`src/rtl/alignment_emitter_if.sv`:
```
// Stream bundle between the traceback source, the alignment emitter and the result writer.
// The master drives the coordinates and accepts the columns; the slave is the emitter.
interface alignment_emitter_if #(
  parameter int CWIDTH      = 2,
  parameter int CORD_LENGTH = 8
);
  logic                   coord_valid;
  logic [CORD_LENGTH-1:0] coord_x;
  logic [CORD_LENGTH-1:0] coord_y;
  logic                   out_valid;
  logic                   out_ready;
  logic [CWIDTH-1:0]      out_c1;
  logic [CWIDTH-1:0]      out_c2;
  logic                   out_gap1;
  logic                   out_gap2;
  logic                   out_last;

  modport master (
    output coord_valid, coord_x, coord_y, out_ready,
    input  out_valid, out_c1, out_c2, out_gap1, out_gap2, out_last
  );

  modport slave (
    input  coord_valid, coord_x, coord_y, out_ready,
    output out_valid, out_c1, out_c2, out_gap1, out_gap2, out_last
  );
endinterface

```
`src/rtl/alignment_emitter.sv`:
```
// Captures the end-to-start traceback path into a LIFO, then replays it start-to-end as
// alignment columns (char pair plus gap flags) on a valid/ready stream.
module alignment_emitter #(
  parameter int LENGTH      = 10,
  parameter int CWIDTH      = 2,
  parameter int CORD_LENGTH = 8,
  parameter int DEPTH       = 2 * LENGTH
) (
  input  logic                     clk,
  input  logic                     reset,
  input  logic [LENGTH*CWIDTH-1:0] s1,
  input  logic [LENGTH*CWIDTH-1:0] s2,
  alignment_emitter_if.slave       bus,
  output logic                     done,
  output logic                     error
);
  localparam int AW    = (DEPTH > 1) ? $clog2(DEPTH) : 1;
  localparam int PTR_W = $clog2(DEPTH + 1);
  localparam int IDX_W = (LENGTH > 1) ? $clog2(LENGTH) : 1;
  localparam int EW    = 2 * CORD_LENGTH;

  typedef enum logic [1:0] {
    ST_CAPTURE = 2'd0,
    ST_EMIT    = 2'd1,
    ST_DONE    = 2'd2
  } state_t;

  state_t state_q, state_d;

  logic [PTR_W-1:0]       cnt_q, cnt_d;
  logic [CORD_LENGTH-1:0] prev_x_q, prev_x_d;
  logic [CORD_LENGTH-1:0] prev_y_q, prev_y_d;
  logic                   first_q, first_d;
  logic                   out_valid_q, out_valid_d;
  logic [CWIDTH-1:0]      out_c1_q, out_c1_d;
  logic [CWIDTH-1:0]      out_c2_q, out_c2_d;
  logic                   out_gap1_q, out_gap1_d;
  logic                   out_gap2_q, out_gap2_d;
  logic                   out_last_q, out_last_d;
  logic                   error_q, error_d;

  logic [EW-1:0]          lifo_mem [DEPTH];
  logic                   push_en;
  logic [AW-1:0]          wr_addr;
  logic [AW-1:0]          rd_addr;
  logic [EW-1:0]          top_entry;
  logic [CORD_LENGTH-1:0] top_x, top_y;
  logic [CORD_LENGTH-1:0] dx, dy;
  logic [IDX_W-1:0]       x_idx, y_idx;
  logic                   load;
  logic                   coord_is_origin;
  logic                   coord_out_of_range;

  logic [CWIDTH-1:0] s1_chars [LENGTH];
  logic [CWIDTH-1:0] s2_chars [LENGTH];

  for (genvar gi = 0; gi < LENGTH; gi++) begin : g_chars
    assign s1_chars[gi] = s1[gi*CWIDTH +: CWIDTH];
    assign s2_chars[gi] = s2[gi*CWIDTH +: CWIDTH];
  end

  // The top entry must be visible in the same cycle it is popped, so the LIFO is read asynchronously.
  assign wr_addr   = AW'(cnt_q);
  assign rd_addr   = AW'(cnt_q - PTR_W'(1));
  assign top_entry = lifo_mem[rd_addr];
  assign top_x     = top_entry[EW-1:CORD_LENGTH];
  assign top_y     = top_entry[CORD_LENGTH-1:0];
  assign dx        = top_x - prev_x_q;
  assign dy        = top_y - prev_y_q;
  assign x_idx     = IDX_W'(top_x % CORD_LENGTH'(LENGTH));
  assign y_idx     = IDX_W'(top_y % CORD_LENGTH'(LENGTH));

  assign coord_is_origin    = (bus.coord_x == '0) && (bus.coord_y == '0);
  assign coord_out_of_range = (bus.coord_x >= CORD_LENGTH'(LENGTH)) ||
                              (bus.coord_y >= CORD_LENGTH'(LENGTH));
  assign load = (state_q == ST_EMIT) && (!out_valid_q || bus.out_ready) && (cnt_q != '0);

  always_ff @(posedge clk) begin
    if (reset) begin
      state_q <= ST_CAPTURE;
    end else begin
      state_q <= state_d;
    end
  end

  always_comb begin
    state_d = state_q;
    case (state_q)
      ST_CAPTURE: if (bus.coord_valid && coord_is_origin) state_d = ST_EMIT;
      ST_EMIT:    if (out_valid_q && bus.out_ready && out_last_q) state_d = ST_DONE;
      ST_DONE:    state_d = ST_DONE;
      default:    state_d = ST_CAPTURE;
    endcase
  end

  always_comb begin
    cnt_d       = cnt_q;
    prev_x_d    = prev_x_q;
    prev_y_d    = prev_y_q;
    first_d     = first_q;
    out_valid_d = out_valid_q;
    out_c1_d    = out_c1_q;
    out_c2_d    = out_c2_q;
    out_gap1_d  = out_gap1_q;
    out_gap2_d  = out_gap2_q;
    out_last_d  = out_last_q;
    error_d     = error_q;
    push_en     = 1'b0;

    if (state_q == ST_CAPTURE) begin
      if (bus.coord_valid) begin
        if (coord_out_of_range) error_d = 1'b1;
        // A full LIFO drops the coord, but (0,0) still ends capture so the kept prefix is emitted.
        if (cnt_q == PTR_W'(DEPTH)) begin
          error_d = 1'b1;
        end else begin
          push_en = 1'b1;
          cnt_d   = cnt_q + PTR_W'(1);
        end
      end
    end else if (bus.coord_valid) begin
      error_d = 1'b1;
    end

    if (load) begin
      cnt_d       = cnt_q - PTR_W'(1);
      prev_x_d    = top_x;
      prev_y_d    = top_y;
      first_d     = 1'b0;
      out_valid_d = 1'b1;
      out_last_d  = (cnt_q == PTR_W'(1));
      out_c1_d    = s1_chars[y_idx];
      out_c2_d    = s2_chars[x_idx];
      out_gap1_d  = 1'b0;
      out_gap2_d  = 1'b0;
      if (!first_q) begin
        if (dx == CORD_LENGTH'(1) && dy == CORD_LENGTH'(1)) begin
          out_gap1_d = 1'b0;
        end else if (dx == '0 && dy == CORD_LENGTH'(1)) begin
          out_gap2_d = 1'b1;
          out_c2_d   = '0;
        end else if (dx == CORD_LENGTH'(1) && dy == '0) begin
          out_gap1_d = 1'b1;
          out_c1_d   = '0;
        end else begin
          error_d = 1'b1;
        end
      end
    end else if (out_valid_q && bus.out_ready) begin
      out_valid_d = 1'b0;
      if (out_last_q) begin
        out_c1_d   = '0;
        out_c2_d   = '0;
        out_gap1_d = 1'b0;
        out_gap2_d = 1'b0;
        out_last_d = 1'b0;
      end
    end
  end

  always_ff @(posedge clk) begin
    if (reset) begin
      cnt_q       <= '0;
      prev_x_q    <= '0;
      prev_y_q    <= '0;
      first_q     <= 1'b1;
      out_valid_q <= 1'b0;
      out_c1_q    <= '0;
      out_c2_q    <= '0;
      out_gap1_q  <= 1'b0;
      out_gap2_q  <= 1'b0;
      out_last_q  <= 1'b0;
      error_q     <= 1'b0;
    end else begin
      cnt_q       <= cnt_d;
      prev_x_q    <= prev_x_d;
      prev_y_q    <= prev_y_d;
      first_q     <= first_d;
      out_valid_q <= out_valid_d;
      out_c1_q    <= out_c1_d;
      out_c2_q    <= out_c2_d;
      out_gap1_q  <= out_gap1_d;
      out_gap2_q  <= out_gap2_d;
      out_last_q  <= out_last_d;
      error_q     <= error_d;
    end
  end

  always_ff @(posedge clk) begin
    if (push_en) lifo_mem[wr_addr] <= {bus.coord_x, bus.coord_y};
  end

  always_comb begin
    bus.out_valid = out_valid_q;
    bus.out_c1    = out_c1_q;
    bus.out_c2    = out_c2_q;
    bus.out_gap1  = out_gap1_q;
    bus.out_gap2  = out_gap2_q;
    bus.out_last  = out_last_q;
    done          = (state_q == ST_DONE);
    error         = error_q;
  end
endmodule
```
`src/flat_wrapper.sv`:
```
// flat-port wrapper written by rule: the top's interface ports become plain ports
module alignment_emitter_flat 
#(
  parameter int LENGTH      = 10,
  parameter int CWIDTH      = 2,
  parameter int CORD_LENGTH = 8,
  parameter int DEPTH       = 2 * LENGTH
)
  (clk, reset, s1, s2, done, error, bus_coord_valid, bus_coord_x, bus_coord_y, bus_out_ready, bus_out_valid, bus_out_c1, bus_out_c2, bus_out_gap1, bus_out_gap2, bus_out_last);
  alignment_emitter_if #(.CWIDTH(CWIDTH), .CORD_LENGTH(CORD_LENGTH)) bus_i ();
  input  logic clk;
  input  logic reset;
  input  logic [LENGTH*CWIDTH-1:0] s1;
  input  logic [LENGTH*CWIDTH-1:0] s2;
  output logic done;
  output logic error;
  input wire logic [$bits(bus_i.coord_valid)-1:0] bus_coord_valid;
  input wire logic [$bits(bus_i.coord_x)-1:0] bus_coord_x;
  input wire logic [$bits(bus_i.coord_y)-1:0] bus_coord_y;
  input wire logic [$bits(bus_i.out_ready)-1:0] bus_out_ready;
  output wire logic [$bits(bus_i.out_valid)-1:0] bus_out_valid;
  output wire logic [$bits(bus_i.out_c1)-1:0] bus_out_c1;
  output wire logic [$bits(bus_i.out_c2)-1:0] bus_out_c2;
  output wire logic [$bits(bus_i.out_gap1)-1:0] bus_out_gap1;
  output wire logic [$bits(bus_i.out_gap2)-1:0] bus_out_gap2;
  output wire logic [$bits(bus_i.out_last)-1:0] bus_out_last;
  assign bus_i.coord_valid = bus_coord_valid;
  assign bus_i.coord_x = bus_coord_x;
  assign bus_i.coord_y = bus_coord_y;
  assign bus_i.out_ready = bus_out_ready;
  assign bus_out_valid = bus_i.out_valid;
  assign bus_out_c1 = bus_i.out_c1;
  assign bus_out_c2 = bus_i.out_c2;
  assign bus_out_gap1 = bus_i.out_gap1;
  assign bus_out_gap2 = bus_i.out_gap2;
  assign bus_out_last = bus_i.out_last;
  alignment_emitter #(.LENGTH(LENGTH), .CWIDTH(CWIDTH), .CORD_LENGTH(CORD_LENGTH), .DEPTH(DEPTH)) u_core (.clk(clk), .reset(reset), .s1(s1), .s2(s2), .bus(bus_i), .done(done), .error(error));
endmodule
```
`config.mk`:
```
export PLATFORM = asap7
export DESIGN_NAME = alignment_emitter_flat
export DESIGN_NICKNAME = d
export VERILOG_FILES = /design/src/rtl/alignment_emitter_if.sv /design/src/rtl/alignment_emitter.sv /design/src/flat_wrapper.sv
export SDC_FILE = /design/constraint.sdc
export NUM_CORES = 1
export LEC_CHECK = 0
export ABC_AREA = 0
export BUFFER_PORTS_ARGS = -buffer_cell BUFx2_ASAP7_75t_R
export CAP_MARGIN = 0
export CORE_MARGIN = 1
export CORE_UTILIZATION = 60
export CORNER = TC
export DETAILED_ROUTE_END_ITERATION = 6
export PLACE_DENSITY = 0.8
export SKIP_LAST_GASP = 1
export SYNTH_ARGS = -nofsm -noshare
export SYNTH_HDL_FRONTEND = slang
export SYNTH_SLANG_ARGS = --single-unit
```
`constraint.sdc`:
```
# times in ps, capacitances in fF
create_clock -name clk -period 2350 [get_ports clk]
set_input_delay 705 -clock clk [delete_from_list [all_inputs] [get_ports clk]]
set_output_delay 705 -clock clk [all_outputs]
set_load 2 [all_outputs]
```
`asap7_excerpts/config.mk`:
```
# Some lines of asap7/config.mk
# A value set with ?= is a default, which the design's own settings replace.
export DONT_USE_CELLS          = *x1p*_ASAP7* *xp*_ASAP7*
export DONT_USE_CELLS          += SDF* ICG*
export MIN_ROUTING_LAYER       ?= M2
export MIN_CLK_ROUTING_LAYER   ?= M4
export MAX_ROUTING_LAYER       ?= M7
```
`asap7_excerpts/tech.lef`:
```
# Some lines of asap7/lef/asap7_tech_1x_201209.lef
LAYER M1
  TYPE ROUTING ;
  DIRECTION VERTICAL ;
  PITCH 0.036 ;
  WIDTH 0.018 ;
END M1
LAYER M2
  TYPE ROUTING ;
  DIRECTION HORIZONTAL ;
  WIDTH 0.018 ;
  PITCH 0.045 0.036 ;
END M2
LAYER M3
  TYPE ROUTING ;
  DIRECTION VERTICAL ;
  PITCH 0.036 ;
  WIDTH 0.018 ;
END M3
LAYER M4
  TYPE ROUTING ;
  DIRECTION HORIZONTAL ;
  PITCH 0.048 ;
  WIDTH 0.024 ;
END M4
LAYER M5
  TYPE ROUTING ;
  DIRECTION VERTICAL ;
  PITCH 0.048 ;
  WIDTH 0.024 ;
END M5
LAYER M6
  TYPE ROUTING ;
  DIRECTION HORIZONTAL ;
  PITCH 0.064 ;
  WIDTH 0.032 ;
END M6
LAYER M7
  TYPE ROUTING ;
  DIRECTION VERTICAL ;
  PITCH 0.064 ;
  WIDTH 0.032 ;
  TYPE ROUTING ;
  DIRECTION VERTICAL ;
END M7
# Some lines of asap7/lef/asap7sc7p5t_28_R_1x_220121a.lef
SITE asap7sc7p5t
  CLASS CORE ;
  SIZE 0.054 BY 0.270 ;
END asap7sc7p5t
```
`asap7_excerpts/setRC.tcl`:
```
# Some lines of asap7/setRC.tcl
# Resistance in kohm and capacitance in fF, per um of wire. Final timing uses extracted values instead.
set_layer_rc -layer M2 -resistance 4.62311E-02 -capacitance 1.84542E-01
set_layer_rc -layer M3 -resistance 3.63251E-02 -capacitance 1.53955E-01
set_layer_rc -layer M4 -resistance 2.03083E-02 -capacitance 1.89434E-01
set_layer_rc -layer M5 -resistance 1.93005E-02 -capacitance 1.71593E-01
set_layer_rc -layer M6 -resistance 1.18619E-02 -capacitance 1.76146E-01
set_layer_rc -layer M7 -resistance 1.25311E-02 -capacitance 1.47030E-01
set_wire_rc -signal -resistance 3.23151E-02 -capacitance 1.73323E-01
set_wire_rc -clock -resistance 5.13971E-02 -capacitance 1.44549E-01
```
`asap7_excerpts/cells.lib`:
```
/* Parts of the Liberty data used for synthesis and timing (excerpt, values as in the source). It
   holds, for a selection of cell families, the type with the most instances after synthesis of run
   1. It also covers part of the worst setup path after synthesis of run 1. Some of that path's arcs
   have their delay table, in full. The other tables are samples, cut to their first index points.
   Units and nominal conditions, the same in each file, are given once. Other cells, attributes and
   tables are omitted. */
/* asap7/lib/NLDM/asap7sc7p5t_AO_RVT_TT_nldm_211120.lib.gz */
library (asap7sc7p5t_AO_RVT_TT_nldm_211120) {
  delay_model : table_lookup;
  capacitive_load_unit (1,ff);
  leakage_power_unit : "1pW";
  time_unit : "1ps";
  voltage_unit : "1V";
  nom_temperature : 25;
  nom_voltage : 0.7;
  operating_conditions (PVT_0P7V_25C) {
    process : 1;
    temperature : 25;
    voltage : 0.7;
  }
  power_lut_template (power_template_7x7_x1) {
    variable_1 : input_transition_time;
    variable_2 : total_output_net_capacitance;
  }
  cell (AO21x1_ASAP7_75t_R) {
    area : 0.08748;
    leakage_power () {
      value : 121.333;
    }
    pin (Y) {
      direction : output;
      function : "(A1 * A2) + (B)";
      internal_power () {
        related_pin : "B";
        when : "(!A1 * !A2)";
        rise_power (power_template_7x7_x1) {
          index_1 ("5, 10");
          index_2 ("0.72, 1.44, 2.88");
          values ( \
            "0.101072, 0.105126, 0.108445", \
            "0.096912, 0.100737, 0.104178" \
          );
        }
      }
    }
    pin (A1) {
      direction : input;
      capacitance : 0.556025;
      rise_capacitance : 0.556025;
      fall_capacitance : 0.547479;
    }
    pin (A2) {
      direction : input;
      capacitance : 0.57002;
      rise_capacitance : 0.57002;
      fall_capacitance : 0.56961;
    }
    pin (B) {
      direction : input;
      capacitance : 0.570737;
      rise_capacitance : 0.56451;
      fall_capacitance : 0.570737;
    }
  }
}
/* asap7/lib/NLDM/asap7sc7p5t_INVBUF_RVT_TT_nldm_220122.lib.gz */
library (asap7sc7p5t_INVBUF_RVT_TT_nldm_211120) {
  lu_table_template (delay_template_7x7_x1) {
    variable_1 : input_net_transition;
    variable_2 : total_output_net_capacitance;
  }
  cell (BUFx2_ASAP7_75t_R) {
    area : 0.0729;
    pin (Y) {
      direction : output;
      function : "A";
      timing () {
        related_pin : "A";
        timing_sense : positive_unate;
        timing_type : combinational;
        cell_fall (delay_template_7x7_x1) {
          index_1 ("5, 10, 20, 40, 80, 160, 320");
          index_2 ("1.44, 2.88, 5.76, 11.52, 23.04, 46.08, 92.16");
          values ( \
            "18.469, 21.5177, 26.7805, 36.4587, 55.2937, 92.8053, 167.651", \
            "20.1543, 23.2247, 28.4881, 38.1668, 57.0363, 94.5265, 169.396", \
            "23.8343, 26.8191, 32.0155, 41.7962, 60.6564, 98.2173, 173.081", \
            "30.2713, 33.4216, 38.7057, 48.4234, 67.1997, 104.667, 179.54", \
            "39.1506, 42.5447, 48.1008, 57.9234, 76.8625, 114.324, 189.127", \
            "51.4428, 55.2048, 61.1634, 71.2342, 90.1515, 127.804, 202.553", \
            "67.8243, 72.1925, 78.8022, 89.4095, 108.375, 145.638, 220.33" \
          );
        }
      }
    }
    pin (A) {
      direction : input;
      capacitance : 0.534279;
      rise_capacitance : 0.534279;
      fall_capacitance : 0.53423;
    }
  }
  cell (INVx1_ASAP7_75t_R) {
    area : 0.04374;
    pin (Y) {
      direction : output;
      function : "!A";
      timing () {
        related_pin : "A";
        timing_sense : negative_unate;
        timing_type : combinational;
        cell_fall (delay_template_7x7_x1) {
          index_1 ("5, 10, 20, 40, 80, 160, 320");
          index_2 ("0.72, 1.44, 2.88, 5.76, 11.52, 23.04, 46.08");
          values ( \
            "6.00518, 8.39622, 13.0781, 22.4237, 41.1426, 78.379, 153.031", \
            "7.71302, 10.1596, 14.8368, 24.1492, 42.761, 80.0613, 154.617", \
            "10.1061, 13.3743, 18.4017, 27.697, 46.399, 83.5346, 158.105", \
            "13.269, 17.8226, 24.5832, 35.049, 53.655, 90.7296, 165.181", \
            "17.3575, 23.7179, 33.1966, 47.1425, 68.0362, 105.158, 179.514", \
            "22.5185, 31.2389, 44.3655, 63.7283, 92.1292, 134.491, 208.906", \
            "28.6074, 40.4989, 58.5851, 85.3283, 124.678, 182.428, 267.697" \
          );
        }
      }
    }
    pin (A) {
      direction : input;
      capacitance : 0.619928;
      rise_capacitance : 0.619928;
      fall_capacitance : 0.619647;
    }
  }
}
/* asap7/lib/NLDM/asap7sc7p5t_SEQ_RVT_TT_nldm_220123.lib */
library (asap7sc7p5t_SEQ_RVT_TT_nldm_220123) {
  power_lut_template (passive_power_template_7x1) {
    variable_1 : input_transition_time;
  }
  cell (DFFHQNx1_ASAP7_75t_R) {
    area : 0.2916;
    leakage_power () {
      value : 229.737;
    }
    pin (QN) {
      direction : output;
      function : "IQN";
    }
    pin (CLK) {
      direction : input;
      capacitance : 0.474736;
      rise_capacitance : 0.474467;
      fall_capacitance : 0.474736;
      internal_power () {
        when : "(!D * !QN)";
        fall_power (passive_power_template_7x1) {
          index_1 ("5, 10");
          values ( \
            "0.573837, 0.570405" \
          );
        }
      }
    }
    pin (D) {
      direction : input;
      capacitance : 0.558822;
      rise_capacitance : 0.558822;
      fall_capacitance : 0.555706;
    }
    ff (IQN,IQNN) {
      clocked_on : "CLK";
      next_state : "!D";
    }
  }
}
/* asap7/lib/NLDM/asap7sc7p5t_SIMPLE_RVT_TT_nldm_211120.lib.gz */
library (asap7sc7p5t_SIMPLE_RVT_TT_nldm_211120) {
  lu_table_template (delay_template_7x7_x1) {
    variable_1 : input_net_transition;
    variable_2 : total_output_net_capacitance;
  }
  cell (NOR2x1_ASAP7_75t_R) {
    area : 0.08748;
    leakage_power () {
      value : 82.0628;
    }
    pin (Y) {
      direction : output;
      function : "(!A * !B)";
    }
    pin (A) {
      direction : input;
      capacitance : 1.00136;
      rise_capacitance : 0.963743;
      fall_capacitance : 1.00136;
    }
    pin (B) {
      direction : input;
      capacitance : 1.01718;
      rise_capacitance : 1.01718;
      fall_capacitance : 1.01471;
    }
  }
  cell (OR5x1_ASAP7_75t_R) {
    area : 0.11664;
    pin (Y) {
      direction : output;
      function : "(A) + (B) + (C) + (D) + (E)";
      timing () {
        related_pin : "E";
        timing_sense : positive_unate;
        timing_type : combinational;
        cell_fall (delay_template_7x7_x1) {
          index_1 ("5, 10, 20, 40, 80, 160, 320");
          index_2 ("0.72, 1.44, 2.88, 5.76, 11.52, 23.04, 46.08");
          values ( \
            "45.4282, 49.9858, 57.2298, 69.0952, 89.6148, 127.793, 202.651", \
            "46.5301, 51.051, 58.3369, 70.1981, 90.7104, 128.885, 203.747", \
            "48.4148, 52.9409, 60.2208, 72.0801, 92.6114, 130.787, 205.631", \
            "51.6454, 56.1852, 63.4548, 75.3126, 95.836, 134.026, 208.878", \
            "56.4926, 61.1164, 68.4875, 80.4544, 101.062, 139.182, 214.048", \
            "62.7173, 67.5539, 75.1443, 87.3886, 108.389, 146.953, 221.826", \
            "71.0968, 76.2651, 84.3625, 97.1768, 118.579, 157.382, 232.573" \
          );
        }
      }
    }
    pin (A) {
      direction : input;
      capacitance : 0.516661;
      rise_capacitance : 0.516661;
      fall_capacitance : 0.515297;
    }
    pin (B) {
      direction : input;
      capacitance : 0.469667;
      rise_capacitance : 0.458156;
      fall_capacitance : 0.469667;
    }
    pin (C) {
      direction : input;
      capacitance : 0.468006;
      rise_capacitance : 0.456165;
      fall_capacitance : 0.468006;
    }
    pin (D) {
      direction : input;
      capacitance : 0.468636;
      rise_capacitance : 0.457041;
      fall_capacitance : 0.468636;
    }
    pin (E) {
      direction : input;
      capacitance : 0.505944;
      rise_capacitance : 0.493509;
      fall_capacitance : 0.505944;
    }
  }
}
```
Cells and area after synthesis of run 1, for the excerpt's cell types
{"lib_cell": "DFFHQNx1", "n": 353, "area_um2": 102.935}
{"lib_cell": "AO21x1", "n": 319, "area_um2": 27.906}
{"lib_cell": "NOR2x1", "n": 259, "area_um2": 22.657}
{"lib_cell": "INVx1", "n": 197, "area_um2": 8.617}
{"lib_cell": "BUFx2", "n": 146, "area_um2": 10.643}
{"lib_cell": "OR5x1", "n": 10, "area_um2": 1.166}
{"lib_cell": "other types (43)", "n": 984, "area_um2": 106.419}
{"lib_cell": "all cells", "n": 2268, "area_um2": 280.344}

Slew, load and delay along the worst setup path after synthesis of run 1
No wires, ideal clock.
{"block": "synth_launch", "kind": "in2reg", "input_arrival_ps": 705.0}
{"lib_cell": "AND4x1", "arc": "C->Y", "edges": "rise->rise", "in_slew_ps": 0.0, "load_cap_fF": 1.64, "cell_delay_ps": 33.2, "t_out_ps": 738.2}
{"lib_cell": "BUFx2", "arc": "A->Y", "edges": "rise->rise", "in_slew_ps": 23.0, "load_cap_fF": 5.60, "cell_delay_ps": 32.0, "t_out_ps": 770.3}
{"lib_cell": "INVx1", "arc": "A->Y", "edges": "rise->fall", "in_slew_ps": 28.4, "load_cap_fF": 2.59, "cell_delay_ps": 19.8, "t_out_ps": 790.1}
{"lib_cell": "OR5x1", "arc": "E->Y", "edges": "fall->fall", "in_slew_ps": 23.2, "load_cap_fF": 0.53, "cell_delay_ps": 47.8, "t_out_ps": 837.9}
{"lib_cell": "BUFx2", "arc": "A->Y", "edges": "fall->fall", "in_slew_ps": 14.8, "load_cap_fF": 3.58, "cell_delay_ps": 26.2, "t_out_ps": 864.1}
{"lib_cell": "BUFx2", "arc": "A->Y", "edges": "fall->fall", "in_slew_ps": 16.7, "load_cap_fF": 9.90, "cell_delay_ps": 37.8, "t_out_ps": 901.9}
{"lib_cell": "NAND2x1", "arc": "B->Y", "edges": "fall->rise", "in_slew_ps": 37.2, "load_cap_fF": 0.57, "cell_delay_ps": 16.2, "t_out_ps": 918.1}
{"lib_cell": "OA21x2", "arc": "B->Y", "edges": "rise->rise", "in_slew_ps": 17.1, "load_cap_fF": 0.56, "cell_delay_ps": 22.3, "t_out_ps": 940.5}
{"block": "synth_capture", "arrival_ps": 940.5, "t_required_ps": 2331.6, "setup_slack_ps": 1391.1}

==> impl_metrics.yaml, run 1 <==
place:
  portBuffers: 69
  hpwl_mm: 3.810
  gp_congestion: 0.5974
  post-place-ws_ps: 1266
  dp_cells: 2326
clocking:
  cts_tree: "done"
  htreeDepth: 1
  ctsHoldBuffers: 0
  clock_path_buffers: 3
  path_clk_slew_ps: 18
  numCtsBuffers: 20
  postCtsSetupBuffers: 0
  cts.sinks: 353
  clk_latency_ps: 94
  ctsRootBufferMaster: "BUFx8"
  cts_resized: 0
sta:
  finalClockSkew_ps: 10.92
  totalNegativeSetupSlack_ps: 0
  period_minus_slack_ps: 1095
  finalCritPeriodShare: 0.4661
  max_slew_margin: -0.4705
  tightest_slew_ps: 470.6
  rsz0062_at_grt: "no"
  hold_viol: 0
  drv_slew: 89
  whs_ps: 64.87
  fmax_mhz: 913.0
  fin_ws_ps: 1255
  setup_viol: 0
floorplan:
  die-area_um2: 557.7
  io_pins: 70
  fp.dieW_um: 23.62
  fp-row-count: 79
  die_h_um: 23.62
  start_util: 0.6100
  core_area_um2: 459.6
drt:
  ant_nets: 0
  vias: 19730
  wl_mm: 5.950
  wire_per_inst_um: 2.519
  viasPerCell: 8.351
  dr.pass1.iters: 4
  initialDrtViolationCount: 453
  drc_errors: 0
cells_and_area:
  drive_above_1_share: 0.2518
  stdcell_count: 2362
  diodes: 0
  n_fill_cell: 2316
  num-nets-final: 2261
  syn2layout_area_growth_pct: 1.753
  final_core_util: 0.6207
logic_synthesis:
  syn_nets: 2339
  synth_most_common_cell: "DFFHQNx1"
  yosys-top-cells-area: "DFFHQNx1 37%, AO21x1 10%, NOR2x1 8.1%"
  yosys_warnings: 1
  yosysTopAreaCell: "DFFHQNx1"
  synth_top_area_frac: 0.3672
  synth_cell_types: 49
  ys_ff_latch: 353
  syn_avg_cell_area_um2: 0.1236
  async_flop_share: 0
  synthFlopType: "DFFHQNx1"
  synth_common_cells: "353 x DFFHQNx1, 319 x AO21x1, 259 x NOR2x1"
  synthCells: 2268
  netlist_area_um2: 280.3
  yosysSeqAreaShare: 0.3672
setup_path:
  max_stage_delay_ps: 135
  reg2reg_from: "u_core.cnt_q[1]"
  cp_slowest_cell: "DFFHQNx3"
  setup.worst_path.start: "u_core.cnt_q[1]"
  worstSetupPathType: "reg -> reg"
  crit_path_start_kind: "flip-flop"
  crit_arrival_ps: 1180
  crit_path_max_fanout: 109
  cpMostUsedCell: "FAx1"
  cp.required_ps: 2435
  crit_path_end_kind: "flip-flop"
  path_cells: "BUFx6f, AND3x2, XNOR2x2, OR3x1, AND3x1, OR3x1, AND2x4, INVx1, FAx1, FAx1, FAx1, MAJx2, MAJx2, INVx1, FAx1, OR4x1, OR5x1, OR4x1, OR2x2, OR3x1, AND2x2, AND3x1, AO21x1, AO21x2"
power:
  p_sw_frac: 0.3078
  power_frac_comb: 0.306
  power_density_nw_per_um2: 1868
  ir_drop_mv: 1.196
  power.internal_uw: 368.6
  p_leak_nw: 254.7
  seq_power_share: 0.435
  clkPwrFrac: 0.259
  switchingPower_uw: 164.1
grt:
  first_global_vias: 17230
  grt-ovfl-total: 0
  grt_start_max_net_pins: 142
  grt_use_total: 0.1252
  grt_pass1_wl_mm: 9.125
run_status:
  violations: "max-slew violations"
  status: "finished, violations left"
hold_path:
  min_from: "u_core.lifo_mem[16][10]"
  hp-class: "reg -> reg"
flow_run:
  max_cap_viol_count: 0
-- power by group through the flow --
stage               Clock, mW  Combinational [mW]  Sequential (mW)
floorplan                   0               0.151            0.236
global placement            0               0.159            0.238
detailed placement          0               0.161            0.238
CTS                     0.138               0.162            0.232
global route            0.143               0.170            0.233
finish                  0.138               0.163            0.232
-- cell families after synthesis --
kind of cell,share of synthesized area
AO/OA/AOI/OAI,0.2810
XOR/XNOR,0.01207
adder cells (fa/ha/maj),0.008945
buffers and inverters,0.08654
flip-flops,0.3672
AND/OR/NAND/NOR,0.2443
-- cells in the final DEF (no fill, tap or decap), drive strengths merged, types with 11 or more instances in the layout --
cell,count
AND2,56
AND3,53
AND4,14
AO21,320
AO32,13
BUF,116
DFFHQN,353
FA,11
INV,212
NAND2,243
NOR2,260
OA21,122
OA211,170
OA31,12
OAI21,26
OR2,11
OR3,76
OR4,23
XNOR2,20
-- flip-flops by register name (all words and copies together), names as in the netlist --
| register | count |
|---|---|
| u_core.cnt_q | 5 |
| u_core.bus.out_valid | 1 |
| u_core.bus.out_c2 | 2 |
| u_core.prev_x_q | 8 |
| u_core.bus.out_gap2 | 1 |
| u_core.bus.out_last | 1 |
| u_core.bus.out_gap1 | 1 |
| u_core.error | 1 |
| u_core.state_q | 2 |
| u_core.lifo_mem | 320 |
| u_core.bus.out_c1 | 2 |
| u_core.prev_y_q | 8 |
| u_core.first_q | 1 |
-- final cells by class --
class / count / area [um2] / area share
Tap cell: 158 / 4.607 / 0.01615
Sequential cell: 353 / 103.0 / 0.3610
Multi-Input combinational cell: 1523 / 153.1 / 0.5369
Timing Repair Buffer: 87 / 6.721 / 0.02356
Clock inverter: 7 / 0.7144 / 0.002504
Clock buffer: 29 / 7.961 / 0.02791
Inverter: 205 / 9.127 / 0.03200
-- critical path: cells and delay by family, from the launching register on --
family	cells	cell delay (ps)
DFF	1	135
and+or+nand+nor	12	432
xor gates and xnor gates	1	58
AOI/OAI and AO/OA	2	47
buffers and inverters	3	168
adders and majority gates	6	227
-- metrics by stage --
| step | power, mW | area (um2) |
|---|---|---|
| 6_report | 0.5329 | 285.3 |
| 4_1_cts | 0.5324 | 285.3 |
| 2_1_floorplan | 0.3871 | 280.3 |
| 3_3_place_gp | 0.3973 | 276.6 |
| 5_1_grt | 0.5460 | 285.3 |
| 3_5_place_dp | 0.3995 | 276.6 |
-- path summary, 6_finish.rpt --
kind / cells after the start / endpoint / slack (ps)
worst min-delay path: 2 / u_core.lifo_mem[16][10] / 65
worst max-delay path: 24 / u_core.bus.out_c1[1] / 1255
worst min register to register: 2 / u_core.lifo_mem[16][10] / 65
worst max register to register: 24 / u_core.bus.out_c1[1] / 1255
-- layer usage --
metal,vias up,track usage,routed length [um]
M1,7520,-,-
M2,10770,0.3123,2214
M3,1346,0.2595,2904
M4,92,0.02114,746
M5,2,0.01423,83
M6,0,0,1
M7,-,0,0
(Power assumes the default switching activity.)
==> run 2: changes to the inputs <==
--- a/config.mk
+++ b/config.mk
@@ -5,7 +5,7 @@
 export SDC_FILE = /design/constraint.sdc
 export NUM_CORES = 1
 export LEC_CHECK = 0
-export ABC_AREA = 0
+export ABC_AREA = 1
 export BUFFER_PORTS_ARGS = -buffer_cell BUFx2_ASAP7_75t_R
 export CAP_MARGIN = 0
 export CORE_MARGIN = 1
==> constraint.sdc (replaced) <==
# times in ps, capacitances in fF
create_clock -name clk -period 1050 [get_ports clk]
set_input_delay 315 -clock clk [delete_from_list [all_inputs] [get_ports clk]]
set_output_delay 315 -clock clk [all_outputs]
set_load 2 [all_outputs]
==> impl_metrics.yaml, run 2 <==
power:
  clkPwrFrac: 0.261
  ir_drop_mv: 3.090
  power_frac_comb: 0.346
  power_density_nw_per_um2: 4282
  p_leak_nw: 250.9
  seq_power_share: 0.393
  switchingPower_uw: 422.4
  p_sw_frac: 0.3501
  power.internal_uw: 784.1
grt:
  grt_start_max_net_pins: 62
  grt_use_total: 0.1309
  grt-ovfl-total: 0
  first_global_vias: 16990
  grt_pass1_wl_mm: 8.974
clocking:
  numCtsBuffers: 42
  path_clk_slew_ps: 16
  clk_latency_ps: 104
  cts_tree: "done"
  cts_resized: 0
  postCtsSetupBuffers: 0
  cts.sinks: 353
  ctsHoldBuffers: 0
  ctsRootBufferMaster: "BUFx4"
  clock_path_buffers: 3
  htreeDepth: 2
sta:
  period_minus_slack_ps: 986.6
  finalClockSkew_ps: 7.277
  max_slew_margin: 0.3463
  totalNegativeSetupSlack_ps: 0
  drv_slew: 0
  setup_viol: 0
  fmax_mhz: 1014
  hold_viol: 0
  tightest_slew_ps: 209.2
  fin_ws_ps: 63.40
  rsz0062_at_grt: "no"
  finalCritPeriodShare: 0.9396
logic_synthesis:
  synth_top_area_frac: 0.3802
  netlist_area_um2: 270.7
  synth_cell_types: 41
  syn_nets: 2224
  yosysTopAreaCell: "DFFHQNx1"
  ys_ff_latch: 353
  synthCells: 2153
  yosys_warnings: 1
  yosys-top-cells-area: "DFFHQNx1 38%, NAND2x1 7.7%, OA21x2 7.7%"
  async_flop_share: 0
  synthFlopType: "DFFHQNx1"
  syn_avg_cell_area_um2: 0.1257
  synth_common_cells: "353 x DFFHQNx1, 251 x INVx1, 238 x NAND2x1"
  synth_most_common_cell: "DFFHQNx1"
  yosysSeqAreaShare: 0.3802
cells_and_area:
  top_regs: "u_core.lifo_mem x320, u_core.prev_x_q x8, u_core.prev_y_q x8"
  num-nets-final: 2223
  syn2layout_area_growth_pct: 4.098
  most-common-layout-cells: "353 x DFFHQNx1, 251 x INVx1, 238 x NAND2x1"
  top_register: "u_core.lifo_mem"
  n_fill_cell: 2316
  largest_reg_flops: 320
  multiInputGateArea_um2: 144.2
  diodes: 0
  drive_above_1_share: 0.2192
  final_common_cell: "DFFHQNx1"
  seq_area_um2: 102.9
  final_area_um2: 281.8
floorplan:
  io_pins: 70
  fp-row-count: 78
  die-area_um2: 540.2
  fp.dieW_um: 23.24
  core_area_um2: 445.8
  die_h_um: 23.24
  start_util: 0.6073
place:
  hpwl_mm: 3.917
  post-place-ws_ps: 70.42
  portBuffers: 69
  placed_area_um2: 271.7
  gp_congestion: 0.5906
hold_path:
  min_from: "u_core.lifo_mem[16][12]"
  hp-class: "reg -> reg"
drt:
  viasPerCell: 7.953
  dr_wl_m4_um: 781
  m2_length_mm: 2.076
  vias: 18590
  m3_length_mm: 2.862
  drc_errors: 0
  wl_mm: 5.854
  dr.pass1.iters: 4
  wire_per_inst_um: 2.505
  initialDrtViolationCount: 423
  ant_nets: 0
  highest_layer: "M6"
run_status:
  status: "finished, final reports clean"
setup_path:
  reg2reg_setup_slack_ps: 63
  setup.worst_path.start: "u_core.cnt_q[0]"
  worstSetupPathType: "reg -> reg"
  cp.required_ps: 1134
  crit_arrival_ps: 1071
  crit_path_max_fanout: 22
  crit_path_start_kind: "flip-flop"
  reg2reg_from: "u_core.cnt_q[0]"
  crit_path_end_kind: "flip-flop"
flow_run:
  max_cap_viol_count: 0
==> run 2: changes by cell type in the layout (fill, tap and decap cells not counted), sizes merged, moves of 53 or more <==
cell	before	now
INV	212	266
AOI21	10	81
BUF	116	174
OAI22	0	53
AO21	320	228
OAI21	26	85
OA211	170	12
OA21	122	203
OR3	76	20
==> run 2: area by class of cell <==
type | instances | share of cell area
well taps | 156 | 0.01614
repair buffers | 103 | 0.02902
clock buffers | 71 | 0.03528
clock inverters | 2 | 0.0005173
inverters | 264 | 0.04201
multi-input cells | 1388 | 0.5118
flip-flops and latches | 353 | 0.3652
==> run 2: worst paths after layout <==
kind,to,cells after the start
setup reg to reg,u_core.bus.out_c1[0],25
hold reg to reg,u_core.lifo_mem[16][12],2
setup / recovery,u_core.bus.out_c1[0],25
hold / removal,u_core.lifo_mem[16][12],2
==> run 2: worst max-delay path, cell delays in order (launching register included) <==
cell      delay (ps)
DFFHQNx1         110
NAND2x2           39
XOR2x2            56
INVx3             54
BUFx3             57
OAI21x1           16
AO21x1            48
NAND2x1           79
NOR2x1            33
FAx1              36
FAx1              36
FAx1              33
INVx1             19
FAx1              32
FAx1              36
FAx1              33
XNOR2x2           42
XOR2x2            26
INVx1              8
AND5x1            44
AND2x2            26
AOI21x1           10
AO21x1            31
AOI21x1           20
OAI21x1           16
AOI21x1           14
==> run 2: cell families (layout without fill, tap and decap cells) <==
kind of cell	Yosys count	after routing	synth area share
compound gates	756	756	0.3064
simple gates	601	601	0.2061
buf+inv	412	440	0.08703
flops	353	353	0.3802
xor+xnor	20	20	0.01196
fa+ha+maj	11	11	0.008293
==> run 2: metrics by stage <==
stage	std cells	power [mW]	utilization	hold slack, ps
finish	2337	1.207	0.6322	65.22
global route	2337	1.239	0.6322	66.21
CTS	2337	1.206	0.6322	64.98
detailed placement	2264	0.9029	0.6096	64.40
global placement	2264	0.8958	0.6096	64.19
floorplan	2153	0.8701	-	62.98
==> run 2: layer usage <==
metal | vias to the layer above | GRT usage
M7 | - | 0
M6 | 0 | 0
M5 | 4 | 0.02311
M4 | 129 | 0.03406
M3 | 1219 | 0.2694
M2 | 10140 | 0.3093
M1 | 7091 | -
==> run 2: power by group through the flow <==
stage                     combinational [mW]  sequential, mW  clock (mW)
after global placement                 0.410           0.486           0
after global routing                   0.437           0.475       0.328
final                                  0.418           0.474       0.315
after CTS                              0.417           0.474       0.315
after detailed placement               0.416           0.487           0
after floorplan                        0.386           0.484           0
==> run 3: changes to the inputs <==
--- a/config.mk
+++ b/config.mk
@@ -8,11 +8,11 @@
 export ABC_AREA = 1
 export BUFFER_PORTS_ARGS = -buffer_cell BUFx2_ASAP7_75t_R
 export CAP_MARGIN = 0
+export CORE_ASPECT_RATIO = 0.9
 export CORE_MARGIN = 1
-export CORE_UTILIZATION = 60
+export CORE_UTILIZATION = 23
 export CORNER = TC
 export DETAILED_ROUTE_END_ITERATION = 6
-export PLACE_DENSITY = 0.8
 export SKIP_LAST_GASP = 1
 export SYNTH_ARGS = -nofsm -noshare
 export SYNTH_HDL_FRONTEND = slang
==> impl_metrics.yaml, run 3 (synthesized netlist as in run 2, its figures left out) <==
setup_path:
  crit_arrival_ps: 995
  crit_path_end_kind: "flip-flop"
  cp.required_ps: 1125
  worstSetupPathType: "reg -> reg"
  crit_path_max_fanout: 23
  crit_path_start_kind: "flip-flop"
clocking:
  clk_latency_ps: 96
  cts_resized: 0
  cts_tree: "done"
  ctsHoldBuffers: 0
  postCtsSetupBuffers: 0
  numCtsBuffers: 20
  clock_path_buffers: 3
  ctsRootBufferMaster: "BUFx8"
  path_clk_slew_ps: 19
  htreeDepth: 1
  cts.sinks: 353
place:
  portBuffers: 69
  gp_congestion: 0.5677
  post-place-ws_ps: 138.3
  hpwl_mm: 4.298
cells_and_area:
  num-nets-final: 2201
  syn2layout_area_growth_pct: 5.100
  largest_reg_flops: 320
  drive_above_1_share: 0.2049
  diodes: 0
  final_common_cell: "DFFHQNx1"
  top_regs: "u_core.lifo_mem x320, u_core.prev_x_q x8, u_core.prev_y_q x8"
  most-common-layout-cells: "353 x DFFHQNx1, 251 x INVx1, 238 x NAND2x1"
  top_register: "u_core.lifo_mem"
sta:
  finalClockSkew_ps: 11.19
  hold_viol: 0
  setup_viol: 0
  max_slew_margin: 0.3134
  finalCritPeriodShare: 0.8764
  fmax_mhz: 1087
  fin_ws_ps: 129.8
  drv_slew: 0
  rsz0062_at_grt: "no"
  tightest_slew_ps: 219.7
  totalNegativeSetupSlack_ps: 0
  period_minus_slack_ps: 920.2
floorplan:
  die_h_um: 34.55
  core_area_um2: 1170
  fp-row-count: 120
  fp.dieW_um: 38.16
  io_pins: 70
  die-area_um2: 1318
  start_util: 0.2313
drt:
  wl_mm: 6.373
  viasPerCell: 7.466
  initialDrtViolationCount: 352
  vias: 18240
  dr.pass1.iters: 4
  drc_errors: 0
  ant_nets: 0
  wire_per_inst_um: 2.609
grt:
  grt_pass1_wl_mm: 9.323
  grt_use_total: 0.05664
  grt_start_max_net_pins: 62
  grt-ovfl-total: 0
  first_global_vias: 15360
hold_path:
  hp-class: "reg -> reg"
power:
  power_density_nw_per_um2: 4207
  p_leak_nw: 250.8
  ir_drop_mv: 1.469
run_status:
  status: "finished, final reports clean"
flow_run:
  max_cap_viol_count: 0
-- run 3: final timing paths --
check | start | end | slack, ps | cells past startpoint
max | u_core.cnt_q[1] | u_core.bus.out_c1[0] | 130 | 26
min | u_core.lifo_mem[8][10] | u_core.lifo_mem[8][10] | 65 | 2
max reg2reg | u_core.cnt_q[1] | u_core.bus.out_c1[0] | 130 | 26
min reg2reg | u_core.lifo_mem[8][10] | u_core.lifo_mem[8][10] | 65 | 2
-- run 3: area by class of cell --
type / instances / area [um2]
repair buffers: 103 / 8.121
clock buffers: 30 / 8.004
inverters: 264 / 11.84
multi-input cells: 1388 / 144.2
clock inverters: 4 / 0.6269
well taps: 301 / 8.777
fillers: 4983 / 885.9
flip-flops and latches: 353 / 102.9
-- run 3: through the flow --
| stage | instance area [um2] | cells | hold slack [ps] | util | total power [mW] |
|---|---|---|---|---|---|
| after floorplan | 270.7 | 2153 | 62.98 | - | 0.8701 |
| after global placement | 275.9 | 2409 | 64.22 | 0.2357 | 0.9038 |
| after detailed placement | 275.9 | 2409 | 64.46 | 0.2357 | 0.9052 |
| after CTS | 284.5 | 2443 | 64.76 | 0.2431 | 1.202 |
| after global routing | 284.5 | 2443 | 66.40 | 0.2431 | 1.234 |
| final | 284.5 | 2443 | 64.85 | 0.2431 | 1.197 |
-- run 3: worst max-delay path, stage by stage, from the launching register on --
cell and delay (ps):
DFFHQNx1 97, AND2x4 63, NAND2x1 31, XOR2x2 70
OA21x2 35, OAI21x1 10, AO21x1 54, NAND2x1 24
BUFx3 38, NOR2x1 21, FAx1 31, FAx1 35
FAx1 30, INVx1 19, FAx1 30, FAx1 35
FAx1 34, XNOR2x2 42, XOR2x2 26, INVx1 8
AND5x1 43, AND2x2 26, AOI21x1 10, AO21x1 32
AOI21x1 20, OAI21x1 14, AOI21x1 13
-- run 3: power by group --
group | leakage (nW) | switching, mW | total, mW | internal [mW]
logic | 161 | 0.261 | 0.419 | 0.158
clock network | 13.0 | 0.144 | 0.307 | 0.163
registers | 77.1 | 0.0191 | 0.472 | 0.453
total | 251 | 0.424 | 1.20 | 0.773
-- run 3: per-layer routing --
metal / track usage / routed length [um] / vias up
M3: 0.1016 / 2752 / 898
M4: 0.01431 / 615 / 67
M1: - / - / 7032
M7: 0 / 0 / -
M6: 0 / 0 / 0
M5: 0.008780 / 135 / 0
M2: 0.1529 / 2869 / 10240
